### src/rtl/pixel_fetch_pkg.sv
// rtl/pixel_fetch_pkg.sv - shared constants and FSM state type for the pixel fetch block
package pixel_fetch_pkg;

  localparam int IMG_W_DEF = 1080;
  localparam int IMG_H_DEF = 960;
  localparam int ADDR_W    = 20;
  localparam int COORD_W   = 12;
  localparam int OOB_CNT_W = 20;
  localparam int BG_COLOR  = 0;

  typedef enum logic {
    ST_FILL   = 1'b0,
    ST_STREAM = 1'b1
  } fetch_state_e;

endpackage

### src/rtl/pixel_fetch_if.sv
// rtl/pixel_fetch_if.sv - coordinate, frame-buffer and pixel-stream signals of pixel_fetch
interface pixel_fetch_if import pixel_fetch_pkg::*; #(
  parameter int PIX_W = 12
) ();

  logic [COORD_W-1:0]   xIn;
  logic [COORD_W-1:0]   yIn;
  logic                 addr_vld;
  logic                 mem_ready;
  logic [ADDR_W-1:0]    mem_addr;
  logic                 mem_en;
  logic [PIX_W-1:0]     mem_dout;
  logic [PIX_W-1:0]     pix_tdata;
  logic                 pix_tvalid;
  logic                 pix_tready;
  logic                 pix_tuser;
  logic                 pix_tlast;
  logic [OOB_CNT_W-1:0] oob_count;

  modport slave (
    input  xIn, yIn, addr_vld, mem_dout, pix_tready,
    output mem_ready, mem_addr, mem_en, pix_tdata, pix_tvalid, pix_tuser, pix_tlast, oob_count
  );

  modport master (
    output xIn, yIn, addr_vld, mem_dout, pix_tready,
    input  mem_ready, mem_addr, mem_en, pix_tdata, pix_tvalid, pix_tuser, pix_tlast, oob_count
  );

endinterface

### src/rtl/sync_fifo.sv
// rtl/sync_fifo.sv - synchronous FIFO whose head lives in an output register
module sync_fifo #(
  parameter int WIDTH = 12,
  parameter int DEPTH = 8
) (
  input  logic             clk,
  input  logic             reset,
  input  logic             wr_en,
  input  logic [WIDTH-1:0] wr_data,
  input  logic             rd_en,
  output logic [WIDTH-1:0] rd_data,
  output logic             rd_valid
);

  localparam int PTR_W = (DEPTH > 1) ? $clog2(DEPTH) : 1;

  logic [WIDTH-1:0] mem [DEPTH];
  logic [PTR_W-1:0] wr_ptr;
  logic [PTR_W-1:0] rd_ptr;
  logic [PTR_W:0]   mem_cnt;

  logic pop;
  logic head_free;
  logic mem_empty;
  logic load_from_mem;
  logic bypass;
  logic mem_wr;

  // A push into an empty FIFO lands straight in the head register so the
  // output appears on the cycle after the write.
  assign pop           = rd_en & rd_valid;
  assign head_free     = ~rd_valid | pop;
  assign mem_empty     = (mem_cnt == '0);
  assign load_from_mem = head_free & ~mem_empty;
  assign bypass        = head_free & mem_empty & wr_en;
  assign mem_wr        = wr_en & ~bypass;

  always_ff @(posedge clk) begin
    if (!reset && mem_wr) begin
      mem[wr_ptr] <= wr_data;
    end
  end

  always_ff @(posedge clk) begin
    if (reset) begin
      wr_ptr   <= '0;
      rd_ptr   <= '0;
      mem_cnt  <= '0;
      rd_data  <= '0;
      rd_valid <= 1'b0;
    end else begin
      if (mem_wr) begin
        wr_ptr <= wr_ptr + PTR_W'(1);
      end
      if (load_from_mem) begin
        rd_data <= mem[rd_ptr];
        rd_ptr  <= rd_ptr + PTR_W'(1);
      end else if (bypass) begin
        rd_data <= wr_data;
      end
      if (head_free) begin
        rd_valid <= load_from_mem | bypass;
      end
      case ({mem_wr, load_from_mem})
        2'b10:   mem_cnt <= mem_cnt + (PTR_W+1)'(1);
        2'b01:   mem_cnt <= mem_cnt - (PTR_W+1)'(1);
        default: mem_cnt <= mem_cnt;
      endcase
    end
  end

endmodule

### src/rtl/pixel_fetch.sv
// rtl/pixel_fetch.sv - coordinate to frame-buffer read and pixel stream with raster markers
// Optional per-frame out-of-bounds statistics: PIXEL_FETCH_OOB_STATS_EN.
module pixel_fetch import pixel_fetch_pkg::*; #(
  parameter int IMG_W      = IMG_W_DEF,
  parameter int IMG_H      = IMG_H_DEF,
  parameter int PIX_W      = 12,
  parameter int MEM_LAT    = 2,
  parameter int FIFO_DEPTH = 8
) (
  input  logic          clk,
  input  logic          reset,
  pixel_fetch_if.slave  bus
);

  localparam int CRED_W = $clog2(FIFO_DEPTH + 1);
  localparam int COL_W  = (IMG_W > 1) ? $clog2(IMG_W) : 1;
  localparam int ROW_W  = (IMG_H > 1) ? $clog2(IMG_H) : 1;
`ifdef PIXEL_FETCH_OOB_STATS_EN
  localparam int FIFO_W = PIX_W + 1;
`else
  localparam int FIFO_W = PIX_W;
`endif

  logic              xfer;
  logic              in_oob;
  logic              pop;
  logic              push;
  logic [PIX_W-1:0]  push_pix;
  logic [FIFO_W-1:0] fifo_din;
  logic [FIFO_W-1:0] fifo_head;
  logic              head_vld;

  logic [ADDR_W-1:0] mem_addr_q;
  logic              mem_en_q;
  logic [MEM_LAT:0]  dl_vld;
  logic [MEM_LAT:0]  dl_oob;
  logic [CRED_W-1:0] credit;
  logic [COL_W-1:0]  col;
  logic [ROW_W-1:0]  row;
  logic              last_col;
  logic              last_row;

  fetch_state_e      state;
  fetch_state_e      state_nxt;
  logic              cnt_adv;

  assign xfer   = bus.addr_vld & bus.mem_ready;
  assign in_oob = (int'(bus.xIn) >= IMG_W) || (int'(bus.yIn) >= IMG_H);
  assign pop    = head_vld & bus.pix_tready;

  always_ff @(posedge clk) begin
    if (reset) begin
      mem_addr_q <= '0;
      mem_en_q   <= 1'b0;
    end else begin
      mem_en_q <= xfer & ~in_oob;
      if (xfer && !in_oob) begin
        mem_addr_q <= ADDR_W'(int'(bus.yIn) * IMG_W + int'(bus.xIn));
      end
    end
  end

  assign bus.mem_addr = mem_addr_q;
  assign bus.mem_en   = mem_en_q;

  // Stage MEM_LAT of the delay line lines up with mem_dout for the same request.
  always_ff @(posedge clk) begin
    if (reset) begin
      dl_vld <= '0;
      dl_oob <= '0;
    end else begin
      dl_vld <= {dl_vld[MEM_LAT-1:0], xfer};
      dl_oob <= {dl_oob[MEM_LAT-1:0], xfer & in_oob};
    end
  end

  assign push     = dl_vld[MEM_LAT];
  assign push_pix = dl_oob[MEM_LAT] ? PIX_W'(BG_COLOR) : bus.mem_dout;
`ifdef PIXEL_FETCH_OOB_STATS_EN
  assign fifo_din = {dl_oob[MEM_LAT], push_pix};
`else
  assign fifo_din = push_pix;
`endif

  sync_fifo #(
    .WIDTH (FIFO_W),
    .DEPTH (FIFO_DEPTH)
  ) u_fifo (
    .clk      (clk),
    .reset    (reset),
    .wr_en    (push),
    .wr_data  (fifo_din),
    .rd_en    (bus.pix_tready),
    .rd_data  (fifo_head),
    .rd_valid (head_vld)
  );

  // Credit covers both in-flight reads and buffered pixels, so the FIFO cannot overflow.
  always_ff @(posedge clk) begin
    if (reset) begin
      credit <= '0;
    end else begin
      case ({xfer, pop})
        2'b10:   credit <= credit + CRED_W'(1);
        2'b01:   credit <= credit - CRED_W'(1);
        default: credit <= credit;
      endcase
    end
  end

  assign bus.mem_ready = (credit < CRED_W'(FIFO_DEPTH));

  always_ff @(posedge clk) begin
    if (reset) begin
      state <= ST_FILL;
    end else begin
      state <= state_nxt;
    end
  end

  always_comb begin
    state_nxt = state;
    cnt_adv   = 1'b0;
    unique case (state)
      ST_FILL: begin
        if (push) begin
          state_nxt = ST_STREAM;
        end
      end
      ST_STREAM: begin
        cnt_adv = pop;
      end
      default: state_nxt = ST_FILL;
    endcase
  end

  assign last_col = (col == COL_W'(IMG_W - 1));
  assign last_row = (row == ROW_W'(IMG_H - 1));

  always_ff @(posedge clk) begin
    if (reset) begin
      col <= '0;
      row <= '0;
    end else if (cnt_adv) begin
      if (last_col) begin
        col <= '0;
        row <= last_row ? '0 : row + ROW_W'(1);
      end else begin
        col <= col + COL_W'(1);
      end
    end
  end

  assign bus.pix_tdata  = fifo_head[PIX_W-1:0];
  assign bus.pix_tvalid = head_vld;
  assign bus.pix_tuser  = head_vld & (col == '0) & (row == '0);
  assign bus.pix_tlast  = head_vld & last_col;

`ifdef PIXEL_FETCH_OOB_STATS_EN
  logic                 head_oob;
  logic [OOB_CNT_W-1:0] oob_acc;
  logic [OOB_CNT_W-1:0] oob_acc_inc;
  logic [OOB_CNT_W-1:0] oob_total;

  assign head_oob    = fifo_head[PIX_W];
  assign oob_acc_inc = (head_oob && (oob_acc != '1)) ? oob_acc + OOB_CNT_W'(1) : oob_acc;

  always_ff @(posedge clk) begin
    if (reset) begin
      oob_acc   <= '0;
      oob_total <= '0;
    end else if (cnt_adv) begin
      if (last_col && last_row) begin
        oob_total <= oob_acc_inc;
        oob_acc   <= '0;
      end else begin
        oob_acc <= oob_acc_inc;
      end
    end
  end

  assign bus.oob_count = oob_total;
`else
  assign bus.oob_count = '0;
`endif

endmodule

### src/flat_wrapper.sv
// flat-port wrapper written by rule: the top's interface ports become plain ports
module pixel_fetch_flat import pixel_fetch_pkg::*;
#(
  parameter int IMG_W      = IMG_W_DEF,
  parameter int IMG_H      = IMG_H_DEF,
  parameter int PIX_W      = 12,
  parameter int MEM_LAT    = 2,
  parameter int FIFO_DEPTH = 8
)
  (clk, reset, bus_xIn, bus_yIn, bus_addr_vld, bus_mem_dout, bus_pix_tready, bus_mem_ready, bus_mem_addr, bus_mem_en, bus_pix_tdata, bus_pix_tvalid, bus_pix_tuser, bus_pix_tlast, bus_oob_count);
  pixel_fetch_if #(.PIX_W(PIX_W)) bus_i ();
  input  logic clk;
  input  logic reset;
  input wire logic [$bits(bus_i.xIn)-1:0] bus_xIn;
  input wire logic [$bits(bus_i.yIn)-1:0] bus_yIn;
  input wire logic [$bits(bus_i.addr_vld)-1:0] bus_addr_vld;
  input wire logic [$bits(bus_i.mem_dout)-1:0] bus_mem_dout;
  input wire logic [$bits(bus_i.pix_tready)-1:0] bus_pix_tready;
  output wire logic [$bits(bus_i.mem_ready)-1:0] bus_mem_ready;
  output wire logic [$bits(bus_i.mem_addr)-1:0] bus_mem_addr;
  output wire logic [$bits(bus_i.mem_en)-1:0] bus_mem_en;
  output wire logic [$bits(bus_i.pix_tdata)-1:0] bus_pix_tdata;
  output wire logic [$bits(bus_i.pix_tvalid)-1:0] bus_pix_tvalid;
  output wire logic [$bits(bus_i.pix_tuser)-1:0] bus_pix_tuser;
  output wire logic [$bits(bus_i.pix_tlast)-1:0] bus_pix_tlast;
  output wire logic [$bits(bus_i.oob_count)-1:0] bus_oob_count;
  assign bus_i.xIn = bus_xIn;
  assign bus_i.yIn = bus_yIn;
  assign bus_i.addr_vld = bus_addr_vld;
  assign bus_i.mem_dout = bus_mem_dout;
  assign bus_i.pix_tready = bus_pix_tready;
  assign bus_mem_ready = bus_i.mem_ready;
  assign bus_mem_addr = bus_i.mem_addr;
  assign bus_mem_en = bus_i.mem_en;
  assign bus_pix_tdata = bus_i.pix_tdata;
  assign bus_pix_tvalid = bus_i.pix_tvalid;
  assign bus_pix_tuser = bus_i.pix_tuser;
  assign bus_pix_tlast = bus_i.pix_tlast;
  assign bus_oob_count = bus_i.oob_count;
  pixel_fetch #(.IMG_W(IMG_W), .IMG_H(IMG_H), .PIX_W(PIX_W), .MEM_LAT(MEM_LAT), .FIFO_DEPTH(FIFO_DEPTH)) u_core (.clk(clk), .reset(reset), .bus(bus_i));
endmodule
### config.mk
export PLATFORM = ihp-sg13g2
export DESIGN_NAME = pixel_fetch_flat
export DESIGN_NICKNAME = d
export VERILOG_FILES = /design/src/rtl/pixel_fetch_pkg.sv /design/src/rtl/pixel_fetch_if.sv /design/src/rtl/sync_fifo.sv /design/src/rtl/pixel_fetch.sv /design/src/flat_wrapper.sv
export SDC_FILE = /design/constraint.sdc
export NUM_CORES = 1
export LEC_CHECK = 0
export BUFFER_PORTS_ARGS = -buffer_cell sg13g2_buf_2
export CAP_MARGIN = 25
export CORE_AREA = 20 20 237 327
export DETAILED_ROUTE_END_ITERATION = 8
export DIE_AREA = 0 0 257 347
export GPL_ROUTABILITY_DRIVEN = 0
export PLACE_DENSITY = 0.53
export SYNTH_ARGS = -nofsm -noshare
export SYNTH_HDL_FRONTEND = slang
export SYNTH_HIERARCHICAL = 1
export SYNTH_SLANG_ARGS = --single-unit
### constraint.sdc
create_clock -name clk -period 3.3 [get_ports clk]
set_clock_uncertainty 0.15 [all_clocks]
set_input_delay 0.33 -clock clk [delete_from_list [all_inputs] [get_ports clk]]
set_output_delay 0.33 -clock clk [all_outputs]
set_load 0.005 [all_outputs]
==> results of run 1 <==
cells in the final DEF, fill, tap and decap left out:
cell      count
dfrbpq_1    175
tiehi       175
mux2_1      120
nor2_1       97
nand2_1      96
buf_1        84
buf_2        80
xnor2_1      58
a21oi_1      57
nand3_1      52
buf_16       49
inv_1        42
o21ai_1      38
nor2b_1      35
nor3_1       31
xor2_1       29
mux4_1       24
and2_1       23
a221oi_1     23
nand2b_1     20
tielo        20
nand4_1      15
nor4_1       14
or2_1        14
a22oi_1      12
nand3b_1     12
a21o_1        8
and3_1        7
or3_1         5
or4_1         4
and4_1        4
nand2_2       3
nand2b_2      2
and3_2        2
nor3_2        2
nor4_2        2
a21oi_2       2
registers in the layout, indices dropped and copies added (netlist names), 3 cells and up, named ones only:
name and count:
u_core/u_fifo/mem 96, u_core/dl_oob 3, u_core/u_fifo/mem_cnt 4, u_core/bus.mem_addr 20, u_core/col 11, u_core/credit 4, u_core/dl_vld 3, u_core/u_fifo/rd_data 12
u_core/row 10, u_core/u_fifo/rd_ptr 3, u_core/u_fifo/wr_ptr 3
Yosys cell counts (12+ instances only):
library cell and instances:
or2_1 14, nor2_1 97, a221oi_1 23, nand3b_1 12, nand2b_1 20, nand4_1 15, buf_1 70, inv_1 27
nand3_1 52, buf_2 21, xnor2_1 58, nand2_1 96, buf_4 12, and2_1 23, mux2_1 120, dfrbpq_1 175
a21oi_1 57, nor4_1 14, a22oi_1 12, nor3_1 31, xor2_1 29, nor2b_1 35, o21ai_1 38, mux4_1 24
cell type report:
type | count | share of cell area [%]
clock buffer | 49 | 9.47
clock inverter | 15 | 0.348
inverter | 27 | 0.626
multi-input combinational | 811 | 41.3
sequential | 175 | 36.5
tie | 195 | 6.03
timing repair buffer | 164 | 5.69
per-layer routing:
metal	GRT usage [%]	part of all wire, %
Metal2	14.7	58
Metal3	7.95	39
Metal4	0.177	2.6
Metal5	0	0
critical path, cell delays in order:
cell and delay, ns:
buf_2 0.08, buf_1 0.16, and2_1 0.19, a21oi_1 0.06, o21ai_1 0.17, xnor2_1 0.15, a221oi_1 0.30, a22oi_1 0.13
or4_1 0.30, a22oi_1 0.14, xor2_1 0.15, nor4_2 0.28, xnor2_1 0.16, mux2_1 0.19, nor2_1 0.05
per-stage QoR:
step / area, µm² / std cells / hold slack (ns) / worst slack, ns / total power [µW]
2_1_floorplan: 21000 / 1321 / 0.0964 / 0.670 / 3480
3_3_place_gp: 21200 / 1372 / 0.0975 / 0.258 / 3620
3_5_place_dp: 21200 / 1372 / 0.0997 / 0.243 / 3620
4_1_cts: 23500 / 1436 / 0.00556 / 0.535 / 6650
5_1_grt: 23500 / 1436 / 0.0187 / 0.296 / 6820
6_report: 23500 / 1436 / 0.0452 / 0.482 / 6600
power by group:
part	switching [µW]	internal, µW
Clock	837	2160
Sequential	20.7	2940
Combinational	367	269
Total	1230	5370
worst max-delay path by stage:
stage	to	slack, ns
floorplan	u_core/bus.mem_addr[17]	0.67
global placement	u_core/bus.mem_addr[17]	0.26
detailed placement	u_core/bus.mem_addr[17]	0.24
CTS	u_core/bus.mem_addr[17]	0.53
global route	u_core/bus.mem_addr[17]	0.30
finish	u_core/bus.mem_addr[17]	0.48
cells by family (layout without fill, tap and decap cells):
group	Yosys count	count (layout)	synth area share, %
buffers and inverters	140	255	6.53
XOR/XNOR	87	87	6.45
other	3	195	0.111
AND/OR/NAND/NOR	440	440	19.9
AO/OA/AOI/OAI	140	140	7.44
flip-flops	175	175	43.8
multiplexers	144	144	15.8
==> impl_metrics.ini, run 1 <==
[drt]
drtIter0Drc = 354
wl_um = 37500
wl_per_cell_um = 26.1
drt_pass1_iterations = 4
postRouteAntennaNets = 0
vias = 8247
wl_metal4_um = 988
wl_metal3_um = 14600
drc = 0
wl_metal2_um = 21900
avgViaCountPerCell = 5.74

[clock_tree]
cts_tree = done
cts_buffer_depth = 3
clk_pin_slew_ns = 0.02
root_buffer = buf_16
cts_sinks = 175
clock_latency_ns = 0.29
hold_buffers = 0
cts_setup_buffers = 0
cts_resized = 0
h-tree-depth = 5
cts_made_buffers = 49

[status]
failed_checks = max-fanout violations
status = finished, violations left

[sta]
period_needed_ns = 2.82
drv_fanout = 1
setup_viol = 0
hold_violations = 0
worst_pin_slew_ns = 0.562
relSlewSlack_pct = 77.6
finalCritPeriodShare_pct = 85.4
fmax_ghz = 0.355
tns_ns = 0
grt_setup_unrepaired = no
drv_slew = 0

[power_and_ir_drop]
power.density_mw_per_mm2 = 281
p_leak_uw = 2.75
vdd_ir_drop_max_uv = 18000

[yosys]
yosysTopAreaCellShare_pct = 43.8
syn_inst = 1129
ys.flop_type = dfrbpq_1
avgSynthCellArea_um2 = 17.3
netlist_area_mm2 = 0.0196
ys_ff_latch = 175
ys_types = 39
synth_area_leaders = dfrbpq_1, mux2_1, mux4_1
yosysWarnings = 5
synth_area_leader_cell = dfrbpq_1
seq_area_frac_synth_pct = 43.8

[placed_design]
dp_hpwl_um = 29400
port_buffers = 76

[worst_setup_path]
startpoint = bus_yIn[6]
cp_max_fo = 6
timing.rr.start = u_core/col[10]
reg2reg_to = u_core/row[9]
end_kind = flop
cp-start-kind = input pin
cp.arrival_ns = 2.83
path_class = input pin to flop
reg2reg_depth = 10
r2r_setup_slack_ns = 1.21
required_ns = 3.31

[floorplanning]
tap_cells = 0
core_mm2 = 0.0655
die_h_um = 347
chipWidth_um = 257
dieArea_mm2 = 0.0892
start_util_pct = 29.9
rows = 80
boundaryPins = 97

[grt]
grt_max_degree = 17
grt_pass1_wl_um = 58200
track_usage_pct = 5.55
grt_antenna_before_repair = 0
overflow = 0
grt_pass1_vias = 8559

[min_path]
hold_path_startpoint = reset
worstHoldEndpoint = u_core/u_fifo/wr_ptr[1]
hold_depth = 2
min_path_type = input pin to flop

[run]
cap_violations = 0

[cells_and_area]
fill_cells = 4191
multi_input_area_mm2 = 0.00970
seq_area_mm2 = 0.00857
final_util_pct = 35.9
drive_gt1_share_pct = 9.89
area_growth_pct = 19.9
diodes = 0
fin_nets = 1463
Note: power is estimated with default switching activity, not from simulation.
==> inputs of run 2 (changes only) <==
--- a/config.mk
+++ b/config.mk
@@ -5,11 +5,12 @@
 export SDC_FILE = /design/constraint.sdc
 export NUM_CORES = 1
 export LEC_CHECK = 0
+export ABC_AREA = 1
 export BUFFER_PORTS_ARGS = -buffer_cell sg13g2_buf_2
 export CAP_MARGIN = 25
-export CORE_AREA = 20 20 237 327
+export CORE_AREA = 20 20 233 320
 export DETAILED_ROUTE_END_ITERATION = 8
-export DIE_AREA = 0 0 257 347
+export DIE_AREA = 0 0 253 340
 export GPL_ROUTABILITY_DRIVEN = 0
 export PLACE_DENSITY = 0.53
 export SYNTH_ARGS = -nofsm -noshare
==> impl_metrics.ini, run 2 <==
[power_and_ir_drop]
vdd_ir_drop_max_uv = 6130
power.density_mw_per_mm2 = 338
p_int_uw = 5820
comb_power_share_pct = 17.9
power_frac_seq_pct = 42.5
sw_frac_of_total_pct = 23.4
p_sw_uw = 1780
p_clk_share_pct = 39.6
p_leak_uw = 2.62

[clock_tree]
root_buffer = buf_16
clk_pin_slew_ns = 0.02
hold_buffers = 0
cts_sinks = 175
cts_made_buffers = 49
cts_resized = 0
cts_tree = done
cts_buffer_depth = 3
h-tree-depth = 5
clock_latency_ns = 0.30
cts_setup_buffers = 0

[grt]
grt_pass1_vias = 8779
track_usage_pct = 5.80
grt_pass1_wl_um = 57700
grt_max_degree = 17
grt_antenna_before_repair = 0
overflow = 0

[drt]
wl_um = 36900
wl_per_cell_um = 22.9
postRouteAntennaNets = 0
drt_pass1_iterations = 4
vias = 8587
avgViaCountPerCell = 5.32
drc = 0
drtIter0Drc = 325

[yosys]
yosysWarnings = 5
ys.flop_type = dfrbpq_1
netlist_area_mm2 = 0.0187
ys_ff_latch = 175
yosysMostFrequentCell = nand2_1
synth_area_leaders = dfrbpq_1, o21ai_1, nand2_1
ys_top_cells_by_count = nand2_1, o21ai_1, dfrbpq_1
ys_types = 36
seq_area_frac_synth_pct = 45.8
syn_inst = 1302
synth_area_leader_cell = dfrbpq_1
yosysTopAreaCellShare_pct = 45.8
avgSynthCellArea_um2 = 14.4

[status]
status = finished, violations left
failed_checks = max-fanout violations

[worst_setup_path]
cp.arrival_ns = 2.59
timing.rr.start = u_core/u_fifo/rd_valid
slowest_stage = nand3_1
cp_max_fo = 8
path_class = input pin to flop
cpPeakStageDelay_ns = 0.25
startpoint = bus_yIn[4]
required_ns = 3.31
crit_family = simple AND/OR/NAND/NOR gates
critPathBufInv = 2
worstPathCellList = buf_2 > buf_1 > nand2_2 > nand2_2 > nand2_1 > xnor2_1 > xor2_1 > nand2_2 > nand2_2 > nand2_1 > nand2_2 > nand2_2 > nand2_2 > xnor2_1 > xnor2_1 > nor2_2 > nor2_2 > nor3_2 > nand3_1 > nor3_2 > nand3_1 > nand2_2 > a21oi_2
crit_top_cell = nand2_2
cp-start-kind = input pin
end_kind = flop

[sta]
grt_setup_unrepaired = no
relSlewSlack_pct = 79.3
drv_fanout = 1
worst_pin_slew_ns = 0.519
period_needed_ns = 2.57
fmax_ghz = 0.388
setup_viol = 0
hold_violations = 0
tns_ns = 0
finalCritPeriodShare_pct = 78.0
drv_slew = 0

[cells_and_area]
final_util_pct = 35.9
regMostFlops = u_core/u_fifo/mem
final_cell_mix = nand2_1, o21ai_1, dfrbpq_1, tiehi, inv_1
drive_gt1_share_pct = 10.8
area_growth_pct = 20.2
final_common_cell = nand2_1
fill_cells = 4101
largest_reg_flops = 96
diodes = 0
fin_nets = 1640

[floorplanning]
rows = 78
core_mm2 = 0.0627
tap_cells = 0
start_util_pct = 29.8
die_h_um = 340
dieArea_mm2 = 0.0860
boundaryPins = 97
chipWidth_um = 253

[placed_design]
dp_hpwl_um = 28500
port_buffers = 76

[min_path]
min_path_type = input pin to flop
hold_path_startpoint = reset

[run]
cap_violations = 0
==> run 2: changes by cell type after synthesis, sizes merged, moves of 21 or more <==
cell	change
a21oi	+27
a221oi	-21
buf	-22
inv	+112
mux2	-120
mux4	-24
nand2	+119
nand2b	+39
nand3	+35
o21ai	+152
==> run 2: layout make-up <==
cell class / count / area [µm²] / area share (%)
tie cells: 195 / 1420 / 6.30
clock buffers: 49 / 2220 / 9.89
inverters: 139 / 786 / 3.50
flip-flops and latches: 175 / 8570 / 38.1
repair buffers: 146 / 1200 / 5.34
clock inverters: 15 / 81.6 / 0.363
multi-input cells: 894 / 8200 / 36.5
==> run 2: worst paths after layout <==
kind | to | slack (ns) | depth (start not counted)
max | u_core/bus.mem_addr[19] | 0.73 | 23
min | u_core/credit[3] | 0.1 | 2
max reg2reg | u_core/row[6] | 0.99 | 13
min reg2reg | u_core/dl_vld[1] | 0.11 | 1
==> run 2: cell families (layout without fill, tap and decap cells) <==
| group | count (synthesis) | count (layout) | share of synthesized area (%) |
|---|---|---|---|
| buffers and inverters | 230 | 349 | 10.2 |
| other | 3 | 195 | 0.116 |
| DFF | 175 | 175 | 45.8 |
| xor gates and xnor gates | 78 | 78 | 6.05 |
| and+or+nand+nor | 534 | 534 | 23.9 |
| AOI/OAI and AO/OA | 282 | 282 | 13.9 |
==> run 2: metal layers <==
layer / up-vias / GRT usage (%) / wire, µm
Metal1: 4736 / - / -
Metal4: 0 / 0.111 / 944
Metal2: 3761 / 15.2 / 20900
Metal3: 90 / 8.62 / 15000
Metal5: - / 0 / 0
==> run 2: metrics by stage <==
stage | hold WS [ns] | instances | setup slack (ns) | power, µW | instance area, µm²
floorplan | 0.0964 | 1494 | 0.922 | 4250 | 20100
global placement | 0.101 | 1549 | 0.525 | 4620 | 20200
detailed placement | 0.104 | 1549 | 0.450 | 4630 | 20200
CTS | 0.0801 | 1613 | 0.755 | 7680 | 22500
global route | 0.0855 | 1613 | 0.498 | 7970 | 22500
finish | 0.0985 | 1613 | 0.726 | 7600 | 22500
==> run 2: power by group through the flow <==
stage	Sequential [µW]	Clock (µW)	Combinational [µW]
floorplan	3220	0	1030
global placement	3250	0	1360
detailed placement	3260	0	1370
CTS	3240	3060	1380
global route	3250	3170	1560
finish	3230	3010	1360
==> inputs of run 3 (changes only) <==
==> constraint.sdc (replaced) <==
create_clock -name clk -period 2.5 [get_ports clk]
set_clock_uncertainty 0.15 [all_clocks]
set_input_delay 0.25 -clock clk [delete_from_list [all_inputs] [get_ports clk]]
set_output_delay 0.25 -clock clk [all_outputs]
set_load 0.005 [all_outputs]
==> impl_metrics.ini, run 3 (synthesis results as in run 2) <==
[status]
status = finished, violations left
failed_checks = max-fanout violations

[min_path]
min_path_type = input pin to flop

[clock_tree]
cts_sinks = 175
h-tree-depth = 5
cts_made_buffers = 49
root_buffer = buf_16
clk_pin_slew_ns = 0.02
cts_buffer_depth = 3
cts_resized = 0
cts_tree = done
clock_latency_ns = 0.30

[cells_and_area]
area_growth_pct = 20.8
final_common_cell = nand2_1
regMostFlops = u_core/u_fifo/mem
seq_area_mm2 = 0.00857
fin_nets = 1652
largest_reg_flops = 96
diodes = 0
multi_input_area_mm2 = 0.00820
final_area_mm2 = 0.0226
fill_cells = 4115
drive_gt1_share_pct = 10.9
final_cell_mix = nand2_1, o21ai_1, dfrbpq_1, tiehi, inv_1

[grt]
grt_pass1_wl_um = 57700
grt_pass1_vias = 8792
grt_max_degree = 17
track_usage_pct = 5.80
overflow = 0
grt_antenna_before_repair = 0

[drt]
vias = 8668
wl_per_cell_um = 23.0
avgViaCountPerCell = 5.33
wl_um = 37400
wl_metal4_um = 924
drc = 0
wl_metal2_um = 21100
drtIter0Drc = 339
postRouteAntennaNets = 0
wl_metal3_um = 15400
drt_pass1_iterations = 4

[floorplanning]
boundaryPins = 97
core_mm2 = 0.0627
tap_cells = 0
rows = 78
dieArea_mm2 = 0.0860
chipWidth_um = 253
die_h_um = 340
start_util_pct = 29.8

[sta]
hold_violations = 0
period_needed_ns = 2.16
relSlewSlack_pct = 82.1
grt_setup_unrepaired = no
fin_ws_ns = 0.337
drv_fanout = 1
fmax_ghz = 0.462
worst_pin_slew_ns = 0.448
tns_ns = 0
finalCritPeriodShare_pct = 86.5
setup_viol = 0
whs_ns = 0.0557
drv_slew = 0

[worst_setup_path]
path_class = input pin to flop
end_kind = flop
reg2reg_to = u_core/row[6]
cp.arrival_ns = 2.18
reg2reg_depth = 11
r2r_setup_slack_ns = 0.51
required_ns = 2.52
cp-start-kind = input pin
startpoint = bus_yIn[3]
cp_max_fo = 8
crit_end = u_core/bus.mem_addr[19]
timing.rr.start = u_core/col[7]

[placed_design]
dpl-instance-area_mm2 = 0.0203
post-place-ws_ns = 0.0352
dp_hpwl_um = 29000
port_buffers = 76

[run]
cap_violations = 0

[power_and_ir_drop]
p_leak_uw = 2.61
vdd_ir_drop_max_uv = 15600
power.density_mw_per_mm2 = 445
-- run 3: how the worst min path moves through the flow --
stage               cells past startpoint  slack, ns             start                endpoint
global placement                        1       0.10  u_core/dl_oob[0]        u_core/dl_oob[1]
finish                                  3       0.06        bus_xIn[1]  u_core/bus.mem_addr[1]
global route                            3       0.04    bus_pix_tready  u_core/u_fifo/rd_valid
detailed placement                      1       0.10  u_core/dl_vld[0]        u_core/dl_vld[1]
CTS                                     3       0.02    bus_pix_tready  u_core/u_fifo/rd_valid
floorplan                               1        0.1  u_core/dl_oob[0]        u_core/dl_oob[1]
-- run 3: layout make-up --
type,count,area share [%]
Clock buffer,49,9.84
Clock inverter,15,0.361
Inverter,139,3.48
Multi-Input combinational cell,894,36.3
Sequential cell,175,37.9
Tie cell,195,6.26
Timing Repair Buffer,158,5.82
-- run 3: timing repair --
action	4_1_cts	5_1_grt
hold buffers	2	0
setup buffers	0	0
hold endpoints to repair	2	0
-- run 3: per-layer routing --
metal   share of wire, %  vias up  track usage, %
Metal1                 -     4758               -
Metal2                56     3813            15.1
Metal3                41       94            8.77
Metal4               2.5        3               0
Metal5             0.016        -               0
-- run 3: where the power goes --
part / total [µW] / switching, µW / internal, µW
Clock: 3970 / 1110 / 2860
Sequential: 4270 / 108 / 4160
Combinational: 1830 / 1140 / 686
-- run 3: metrics by stage --
| stage | util, % | instances | total power (µW) |
|---|---|---|---|
| 6_report | 36.0 | 1625 | 10100 |
| 2_1_floorplan | - | 1494 | 5610 |
| 5_1_grt | 36.0 | 1625 | 10500 |
| 4_1_cts | 36.0 | 1625 | 10200 |
| 3_3_place_gp | 32.3 | 1559 | 6130 |
| 3_5_place_dp | 32.3 | 1559 | 6140 |
-- run 3: worst max-delay path: stages --
cell	delay, ns
buf_2	0.13
nand2_2	0.09
nand2_2	0.05
nor2b_1	0.04
o21ai_1	0.12
xor2_1	0.19
nand2_2	0.08
nand2_2	0.04
nand2_1	0.06
nand2_2	0.05
nand2_2	0.05
nand2_2	0.05
xnor2_1	0.11
xnor2_1	0.12
nor2_2	0.07
nor2_2	0.06
nor3_2	0.09
nand3_1	0.15
nor3_2	0.15
nand3_1	0.13
nand2_2	0.06
a21oi_2	0.05
